$ cat src/rtl/vr_pkg.sv
// -----------------------------------------------------------------------------
// vr_pkg
// Shared types and helpers for the valid/ready round-robin arbiter.
//   state_t  : arbiter FSM states (IDLE = no grant, GRANT = grant held)
//   DEF_*    : default N_REQ / DW / MAX_BURST values
//   pick_t   : result of a round-robin search {found, idx}
//   rr_pick  : first set request at or after a start index, wrapping modulo n
// -----------------------------------------------------------------------------
package vr_pkg;

    typedef enum logic [0:0] {
        IDLE  = 1'b0,
        GRANT = 1'b1
    } state_t;

    localparam int DEF_N_REQ     = 4;
    localparam int DEF_DW        = 8;
    localparam int DEF_MAX_BURST = 4;

    // The search helper is written once at the largest supported width;
    // callers zero-extend their request vector and pass the live count n.
    localparam int MAX_REQ = 16;
    localparam int PICK_IW = 4;
    localparam int PICK_JW = PICK_IW + 1;   // one spare bit for the wrap sum

    typedef struct packed {
        logic               found;
        logic [PICK_IW-1:0] idx;
    } pick_t;

    // Rotate the request vector so that 'start' lands on bit 0, take the
    // lowest set bit, then rotate the offset back. Rotation is modulo n, so
    // bits at or above n never participate (non power-of-two counts).
    function automatic pick_t rr_pick(input logic [MAX_REQ-1:0] req,
                                      input logic [PICK_IW-1:0] start,
                                      input int                 n);
        pick_t               p;
        logic [MAX_REQ-1:0]  rot;
        logic [PICK_JW-1:0]  j;
        logic [PICK_JW-1:0]  off;
        logic                found;

        rot   = '0;
        off   = '0;
        found = 1'b0;

        for (int k = 0; k < MAX_REQ; k++) begin
            j = {1'b0, start} + PICK_JW'(k);
            if (j >= PICK_JW'(n)) j = j - PICK_JW'(n);
            if (k < n) rot[k] = req[PICK_IW'(j)];
        end

        // Scan downward so the last hit kept is the lowest offset.
        for (int k = MAX_REQ - 1; k >= 0; k--) begin
            if (rot[k]) begin
                found = 1'b1;
                off   = PICK_JW'(k);
            end
        end

        j = {1'b0, start} + off;
        if (j >= PICK_JW'(n)) j = j - PICK_JW'(n);

        p.found = found;
        p.idx   = found ? PICK_IW'(j) : '0;
        return p;
    endfunction

endpackage

$ cat src/rtl/rr_pick_comb.sv
// -----------------------------------------------------------------------------
// rr_pick_comb
// Combinational round-robin pick: rotate / priority-encode / unrotate.
//   req_i   [N_REQ] : request vector
//   start_i [IDW]   : index searched first (must be < N_REQ)
//   found_o         : at least one request is set
//   idx_o   [IDW]   : chosen requester (0 when found_o = 0)
// -----------------------------------------------------------------------------
module rr_pick_comb
    import vr_pkg::*;
#(
    parameter int N_REQ = DEF_N_REQ,
    parameter int IDW   = $clog2(DEF_N_REQ)
) (
    input  logic [N_REQ-1:0] req_i,
    input  logic [IDW-1:0]   start_i,
    output logic             found_o,
    output logic [IDW-1:0]   idx_o
);

    pick_t pick;

    assign pick    = rr_pick(MAX_REQ'(req_i), PICK_IW'(start_i), N_REQ);
    assign found_o = pick.found;
    assign idx_o   = IDW'(pick.idx);

endmodule

$ cat src/rtl/vr_rr_arbiter.sv
// -----------------------------------------------------------------------------
// vr_rr_arbiter
// Shares one downstream valid/ready channel among N_REQ upstream masters.
// A grant is held for up to MAX_BURST beats, or until the owner drops valid,
// then rotates round-robin with no bubble when another requester is waiting.
//   clk, rst (async, active-high)
//   s_valid [N_REQ]    in  : per-requester valid
//   s_ready [N_REQ]    out : per-requester ready (only the owner sees m_ready)
//   s_data  [N_REQ*DW] in  : requester i at bits [i*DW +: DW]
//   m_valid / m_ready / m_data : downstream channel
//   grant_vld, grant_idx [IDW]  : current grant (grant_idx = 0 when idle)
// -----------------------------------------------------------------------------
module vr_rr_arbiter
    import vr_pkg::*;
#(
    parameter int  N_REQ     = DEF_N_REQ,
    parameter int  DW        = DEF_DW,
    parameter int  MAX_BURST = DEF_MAX_BURST,
    localparam int IDW       = $clog2(N_REQ)
) (
    input  logic                clk,
    input  logic                rst,
    input  logic [N_REQ-1:0]    s_valid,
    output logic [N_REQ-1:0]    s_ready,
    input  logic [N_REQ*DW-1:0] s_data,
    output logic                m_valid,
    input  logic                m_ready,
    output logic [DW-1:0]       m_data,
    output logic                grant_vld,
    output logic [IDW-1:0]      grant_idx
);

    localparam int             BCW       = $clog2(MAX_BURST + 1);
    localparam logic [BCW-1:0] LAST_BEAT = BCW'(MAX_BURST - 1);
    localparam logic [IDW-1:0] LAST_IDX  = IDW'(N_REQ - 1);

    state_t          state_q,     state_d;
    logic [IDW-1:0]  grant_idx_q, grant_idx_d;
    logic [IDW-1:0]  rr_ptr_q,    rr_ptr_d;
    logic [BCW-1:0]  burst_cnt_q, burst_cnt_d;

    logic            granted;
    logic            owner_valid;
    logic            beat;
    logic            rel_grant;
    logic [IDW-1:0]  next_ptr;
    logic [IDW-1:0]  pick_start;
    logic            pick_found;
    logic [IDW-1:0]  pick_idx;

    // ---------------------------------------------------------------- datapath
    // Everything here is decoded from the grant register only, so m_ready
    // never reaches m_valid combinationally.
    // NOTE: every signal assigned in an always_comb gets a value before any
    // branch; a path that leaves one unassigned infers a latch.
    always_comb begin
        granted     = (state_q == GRANT);
        owner_valid = s_valid[grant_idx_q];
        m_valid     = granted & owner_valid;
        m_data      = s_data[grant_idx_q*DW +: DW];
        s_ready     = '0;
        if (granted) s_ready[grant_idx_q] = m_ready;

        beat      = m_valid & m_ready;
        // Release on the last beat of a burst, or as soon as the owner idles.
        rel_grant = granted & (~owner_valid | (beat & (burst_cnt_q == LAST_BEAT)));

        next_ptr   = (grant_idx_q == LAST_IDX) ? '0 : grant_idx_q + 1'b1;
        // On release the search starts just past the old owner, which makes
        // it the lowest-priority candidate in the same-edge re-arbitration.
        pick_start = granted ? next_ptr : rr_ptr_q;

        grant_vld  = granted;
        grant_idx  = grant_idx_q;
    end

    rr_pick_comb #(
        .N_REQ (N_REQ),
        .IDW   (IDW)
    ) u_pick (
        .req_i   (s_valid),
        .start_i (pick_start),
        .found_o (pick_found),
        .idx_o   (pick_idx)
    );

    // -------------------------------------------------------------- next state
    always_comb begin
        state_d     = state_q;
        grant_idx_d = grant_idx_q;
        rr_ptr_d    = rr_ptr_q;
        burst_cnt_d = burst_cnt_q;

        unique case (state_q)
            IDLE: begin
                if (pick_found) begin
                    state_d     = GRANT;
                    grant_idx_d = pick_idx;
                    burst_cnt_d = '0;
                end
            end
            GRANT: begin
                if (rel_grant) begin
                    rr_ptr_d    = next_ptr;
                    burst_cnt_d = '0;
                    if (pick_found) begin
                        grant_idx_d = pick_idx;       // handover, no bubble
                    end else begin
                        state_d     = IDLE;
                        grant_idx_d = '0;
                    end
                end else if (beat) begin
                    burst_cnt_d = burst_cnt_q + 1'b1; // frozen while stalled
                end
            end
            default: begin
                state_d     = IDLE;
                grant_idx_d = '0;
                burst_cnt_d = '0;
            end
        endcase
    end

    // ---------------------------------------------------------------- registers
    // NOTE: state registers use non-blocking assignments so every flop samples
    // the pre-edge value of its inputs, independent of statement order.
    always_ff @(posedge clk or posedge rst) begin
        if (rst) begin
            state_q     <= IDLE;
            grant_idx_q <= '0;
            rr_ptr_q    <= '0;
            burst_cnt_q <= '0;
        end else begin
            state_q     <= state_d;
            grant_idx_q <= grant_idx_d;
            rr_ptr_q    <= rr_ptr_d;
            burst_cnt_q <= burst_cnt_d;
        end
    end

endmodule

$ cat config.mk
export PLATFORM = asap7
export DESIGN_NAME = vr_rr_arbiter
export DESIGN_NICKNAME = d
export VERILOG_FILES = /design/src/rtl/vr_pkg.sv /design/src/rtl/rr_pick_comb.sv /design/src/rtl/vr_rr_arbiter.sv
export SDC_FILE = /design/constraint.sdc
export NUM_CORES = 1
export LEC_CHECK = 0
export BUFFER_PORTS_ARGS = -buffer_cell BUFx4_ASAP7_75t_R
export CAP_MARGIN = 20
export CORE_MARGIN = 1
export CORE_UTILIZATION = 40
export CORNER = TC
export CTS_BUF_LIST = BUFx4_ASAP7_75t_R BUFx8_ASAP7_75t_R
export DETAILED_ROUTE_END_ITERATION = 16
export PLACE_DENSITY = 0.69
export SYNTH_ARGS = -nofsm -noshare
export SYNTH_HDL_FRONTEND = slang
export SYNTH_SLANG_ARGS = --single-unit
$ cat constraint.sdc
# times in ps, capacitances in fF
create_clock -name clk -period 320 [get_ports clk]
set_input_delay 32 -clock clk [delete_from_list [all_inputs] [get_ports clk]]
set_output_delay 32 -clock clk [all_outputs]
set_load 2 [all_outputs]
==> reports/metrics.cfg, run 1 <==
[outcome]
outcome=completed

[worst_setup_path]
r2r_cells=6
critPathMaxFanout=18
arrival_ps=280
r2r_start=grant_idx[0]
required_ps=288
worst-r2r-setup-slack_ps=21
worstSetupEndpointType=output port
r2r_end=grant_idx[0]
critPathKind=flip-flop to output port
worstSetupStartpointType=flip-flop

[sta]
finClkSkew_ps=1.163
hold_violations=0
relSlewSlack=0.7449
setup_tns_ps=0
tightest_slew_ps=81.63
max_freq_mhz=3208
drv_slew=0
final.min_clock_period_ps=311.7
finalCritPeriodShare=0.9740
finalSetupViolations=0
rsz0062_at_grt=false

[detailed_routing]
wl_m2_um=146
dr_wl_m4_um=31
wl_m3_um=202
drtIter0Drc=55
route.detailed.drc=0
drtAntennaViolNets=0
via_per_inst=6.089
drt-pass1-iter-count=3
wl_per_cell_um=1.661
vias=1565
drt-total-wl_um=427

[clock_network]
clkTransAtPathRegs_ps=13
clockRootBuffer=BUFx4
cts.repair.resized=0
cts.sinks=8
clock_path_buffers=2
clock_latency_ps=46
cts_setup_buffers=0
h-tree-depth=1
cts_buffers=3
cts_tree=done
cts_hold_buf=0

[placed_design]
dpl_cell_area_um2=22.77
io_buffer_count=54
hpwl_um=362.4
dp_cells=254
gp_congestion=0.5305

[logic_synthesis]
netlist_area_um2=16.49
synth_xor_area_frac=0.01061
avgSynthCellArea_um2=0.1078
netlist_instances=153
synth-simple-area-share=0.3546
ys_ff_latch=8
synth_comb_area_leader=simple AND/OR/NAND/NOR gates
yosysUniqueCellTypes=32
synth_adder_area_share=0
yosys_warnings=1
synth-compound-area-share=0.3271
seq_area_frac_synth=0.1839

[final_layout]
finalNonFillerCells=257
nNetsFinal=252
multi_input_area_um2=11.42
n_fill_cell=250
finalInstanceArea_um2=23.08
seq_area_um2=3.033
final_common_cell=BUFx4
drive_above_1_share=0.5687
final_cell_mix=BUFx4 (57), AO21x1 (25), AND2x2 (21), OA21x2 (17), INVx1 (13)
area_delta_synth_final_pct=39.96
insertedDiodeCount=0

[floorplanning]
die_h_um=8.420
core_um2=39.57
rows=23
die_area_um2=70.90
io_pins=55
start_util=0.4167
die_x_um=8.420

[power_and_ir_drop]
pwr_density_cell_nw_per_um2=19590
vdd_drop_max_v=0.005484
total_power_w=0.0004520
p_leak_nw=19.54

[job]
drv_cap=0

[global_route]
grt_remaining_overflow=0
grt_use_total=0.07983
grt_max_degree=21
first_global_vias=1580
grt_pass1_wl_um=713

[worst_hold_path]
hold_class=primary input to asynchronous set/reset pin

==> critical path: stages (launching register included) <==
cell         delay, ps
DFFASRHQNx1         76
BUFx3               41
AND2x2              28
AO21x1              21
OR2x2               22
OA21x2              17
BUFx4               27
==> area by class of cell <==
| type | instances | area share |
|---|---|---|
| clock buffers | 3 | 0.01327 |
| inverters | 15 | 0.02969 |
| multi-input cells | 118 | 0.4946 |
| flip-flops and latches | 8 | 0.1314 |
| well taps | 46 | 0.05812 |
| tie cells | 8 | 0.01516 |
| repair buffers | 59 | 0.2577 |
==> per-stage QoR <==
step	util	setup slack, ps	hold WS (ps)
5_1_grt	0.5833	0.03905	9.985
3_5_place_dp	0.5755	23.43	55.83
2_1_floorplan	-	33.29	27.58
3_3_place_gp	0.5755	28.61	55.97
4_1_cts	0.5833	7.610	8.030
6_report	0.5833	8.322	8.208
==> cell families after synthesis <==
logic type                after synthesis
buffers and inverters                  26
and+or+nand+nor                        63
DFF                                     8
other                                   1
xor gates and xnor gates                1
AOI/OAI and AO/OA                      54
==> cells in the mapped netlist, drive strengths merged <==
cell type / n / area (um^2)
NOR2: 5 / 0.4374
AO32: 1 / 0.1166
AO22: 1 / 0.1458
OR3: 4 / 0.3499
INV: 15 / 0.6853
BUF: 11 / 1.312
NAND2: 7 / 0.6707
OAI21: 2 / 0.2333
XOR2: 1 / 0.1750
OA211: 3 / 0.3499
AOI22: 1 / 0.1458
TIEHI: 1 / 0.04374
AO21: 26 / 2.289
AOI21: 2 / 0.2333
AND2: 21 / 1.837
DFFASRHQN: 8 / 3.033
OR4: 4 / 0.4374
AND3: 7 / 0.6124
OA21: 17 / 1.735
AO221: 1 / 0.1458
OR2: 10 / 0.9331
AND4: 4 / 0.4082
NOR3: 1 / 0.1604
==> worst max-delay path by stage <==
stage | start | endpoint | slack, ps | depth (start not counted)
after floorplan | grant_idx[1] | grant_idx[0] | 33 | 7
after CTS | grant_idx[1] | m_data[2] | 8 | 6
after global routing | grant_idx[1] | m_data[5] | 0.04 | 6
final | grant_idx[1] | m_data[1] | 8 | 6
after detailed placement | grant_idx[0] | grant_idx[0] | 23 | 6
after global placement | grant_idx[0] | grant_idx[0] | 29 | 6
==> registers in the layout, summed over array words and instances (netlist names) <==
signal	cells
burst_cnt_q	3
grant_idx	2
grant_vld	1
rr_ptr_q	2
==> per-layer routing <==
| layer | vias up | share of wire | GRT usage |
|---|---|---|---|
| M5 | 0 | 0.11 | 0.05482 |
| M1 | 629 | - | - |
| M2 | 798 | 0.34 | 0.1631 |
| M7 | - | 0 | 0 |
| M4 | 40 | 0.073 | 0.01981 |
| M6 | 0 | 0 | 0 |
| M3 | 98 | 0.47 | 0.1561 |
==> report_power, final <==
| part | switching [W] | internal [W] |
|---|---|---|
| registers | 0.0000172 | 0.0000440 |
| logic | 0.000154 | 0.000210 |
| clock network | 0.0000105 | 0.0000168 |
No activity file was read; power rests on OpenSTA's default activity.
==> run 2: changes to the inputs <==
--- a/config.mk
+++ b/config.mk
@@ -8,11 +8,11 @@
 export BUFFER_PORTS_ARGS = -buffer_cell BUFx4_ASAP7_75t_R
 export CAP_MARGIN = 20
 export CORE_MARGIN = 1
-export CORE_UTILIZATION = 40
+export CORE_UTILIZATION = 51
 export CORNER = TC
 export CTS_BUF_LIST = BUFx4_ASAP7_75t_R BUFx8_ASAP7_75t_R
 export DETAILED_ROUTE_END_ITERATION = 16
-export PLACE_DENSITY = 0.69
+export PLACE_DENSITY = 0.84
 export SYNTH_ARGS = -nofsm -noshare
 export SYNTH_HDL_FRONTEND = slang
 export SYNTH_SLANG_ARGS = --single-unit
==> run 2 against run 1 <==
- sequential cell count stayed put
- register-to-register slack better by 11 ps
- clock-buffer cell count stayed put
- power is 2.4% higher
==> reports/metrics.cfg, run 2 (same netlist as run 1, synthesis figures left out) <==
[clock_network]
clockRootBuffer=BUFx4
cts_tree=done
h-tree-depth=1  ; unchanged
cts_hold_buf=0  ; unchanged
cts_setup_buffers=0  ; unchanged
clock_path_buffers=2  ; unchanged
cts.sinks=8  ; unchanged
cts.repair.resized=0  ; unchanged
clock_latency_ps=47  ; about the same
cts_buffers=3  ; unchanged
clkTransAtPathRegs_ps=14  ; about the same

[floorplanning]
die_x_um=7.686  ; -8.7%
rows=20  ; -13%
core_um2=30.33  ; -23%
die_h_um=7.686  ; -8.7%
die_area_um2=59.07  ; -17%
start_util=0.5438  ; +0.1270
io_pins=55  ; unchanged

[detailed_routing]
wl_m2_um=136  ; -6.8%
drt-pass1-iter-count=2  ; -1
wl_m3_um=222  ; +9.9%
dr_wl_m4_um=40  ; +29%
wl_per_cell_um=1.705  ; +2.6%
drtIter0Drc=43  ; -22%
drtAntennaViolNets=0  ; unchanged
drt-total-wl_um=433  ; +1.4%
route.detailed.drc=0  ; unchanged
vias=1610  ; +2.9%
via_per_inst=6.339  ; +4.1%

[sta]
max_freq_mhz=3194  ; -0.44%
rsz0062_at_grt=false
relSlewSlack=0.7683  ; +0.02336
final.min_clock_period_ps=313.1  ; +1.379 ps
hold_violations=0  ; unchanged
setup_tns_ps=0  ; unchanged
finalCritPeriodShare=0.9783  ; +0.004310
drv_slew=0  ; unchanged
finalSetupViolations=0  ; unchanged
tightest_slew_ps=74.16  ; -7.474 ps
finClkSkew_ps=1.787  ; +0.6241 ps

[global_route]
grt_remaining_overflow=0  ; unchanged
grt_max_degree=21  ; unchanged
grt_use_total=0.09120  ; +0.01137
grt_pass1_wl_um=686  ; -3.8%
first_global_vias=1550  ; -1.9%

[final_layout]
n_fill_cell=179  ; -28%
insertedDiodeCount=0  ; unchanged
post-route-util=0.7639  ; +0.1807
final_cell_mix=BUFx4 (57), AO21x1 (25), AND2x2 (21), OA21x2 (17), INVx1 (13)
drive_above_1_share=0.5748  ; +0.006046
final_common_cell=BUFx4
top_register=burst_cnt_q
area_delta_synth_final_pct=40.49
largest_register_ffs=3  ; unchanged
nNetsFinal=255  ; +1.2%

[worst_setup_path]
worstSetupEndpointType=output port
required_ps=288  ; about the same
critPathKind=flip-flop to output port
r2r_cells=6  ; unchanged
critPathMaxFanout=18  ; unchanged
arrival_ps=281  ; about the same
worstSetupStartpointType=flip-flop

[power_and_ir_drop]
p_leak_nw=19.89  ; +1.8%
pwr_density_cell_nw_per_um2=19980  ; +2.0%
vdd_drop_max_v=0.01189  ; +120%

[outcome]
outcome=completed

[placed_design]
io_buffer_count=54  ; unchanged
hpwl_um=361.5  ; -0.25%
gp_congestion=0.5264  ; -0.77%

[worst_hold_path]
hold_class=primary input to asynchronous set/reset pin

[job]
drv_cap=0  ; unchanged

==> run 2: changes by cell type in the layout (fill, tap and decap cells not counted), sizes merged <==
cell,change
BUF,+3
==> run 2: per-layer routing <==
metal / vias to the layer above / GRT usage / part of all wire
M3: 125 / 0.1954 / 0.51
M6: 0 / 0 / 0
M7: - / 0 / 0
M2: 803 / 0.1767 / 0.31
M4: 47 / 0.02615 / 0.092
M1: 635 / - / -
M5: 0 / 0.04401 / 0.076
==> run 2: worst paths after layout <==
path                                     start              to  slack (ps)
worst max register to register    grant_idx[1]    grant_idx[0]          33
min in group clk                    s_valid[3]    grant_idx[1]          44
worst min-delay path                       rst    grant_idx[0]           7
worst max-delay path              grant_idx[1]       m_data[5]           7
max in group asynchronous                  rst  burst_cnt_q[0]         295
worst min register to register  burst_cnt_q[2]  burst_cnt_q[2]          57
==> run 2: stage by stage <==
step | setup WS, ps | cell area (um^2) | hold slack, ps | total power (W) | instances
3_3_place_gp | 41.78 | 22.86 | 55.49 | 0.0004290 | 251
2_1_floorplan | 33.29 | 16.80 | 27.58 | 0.0003535 | 160
6_report | 6.943 | 23.17 | 7.443 | 0.0004629 | 254
4_1_cts | 7.926 | 23.17 | 7.538 | 0.0004623 | 254
5_1_grt | 0.5059 | 23.17 | 8.828 | 0.0004776 | 254
3_5_place_dp | 36.90 | 22.86 | 56.63 | 0.0004339 | 251
==> run 2: cell type report <==
type | count | area, um^2 | area share
clock buffers | 3 | 0.3062 | 0.01322
inverters | 15 | 0.6853 | 0.02958
multi-input cells | 118 | 11.42 | 0.4928
flip-flops and latches | 8 | 3.033 | 0.1309
well taps | 40 | 1.166 | 0.05035
tie cells | 8 | 0.3499 | 0.01510
repair buffers | 62 | 6.211 | 0.2681
==> run 2: worst max-delay path, stage by stage (launching register included) <==
cell and delay (ps):
DFFASRHQNx1 75, BUFx3 41, AND2x2 27, AO21x1 21, OR2x2 23, OA21x2 17, BUFx4 27
==> run 2: power breakdown <==
| group | switching, W | internal (W) |
|---|---|---|
| clock | 0.0000108 | 0.0000168 |
| sequential | 0.0000154 | 0.0000440 |
| combinational | 0.000160 | 0.000216 |
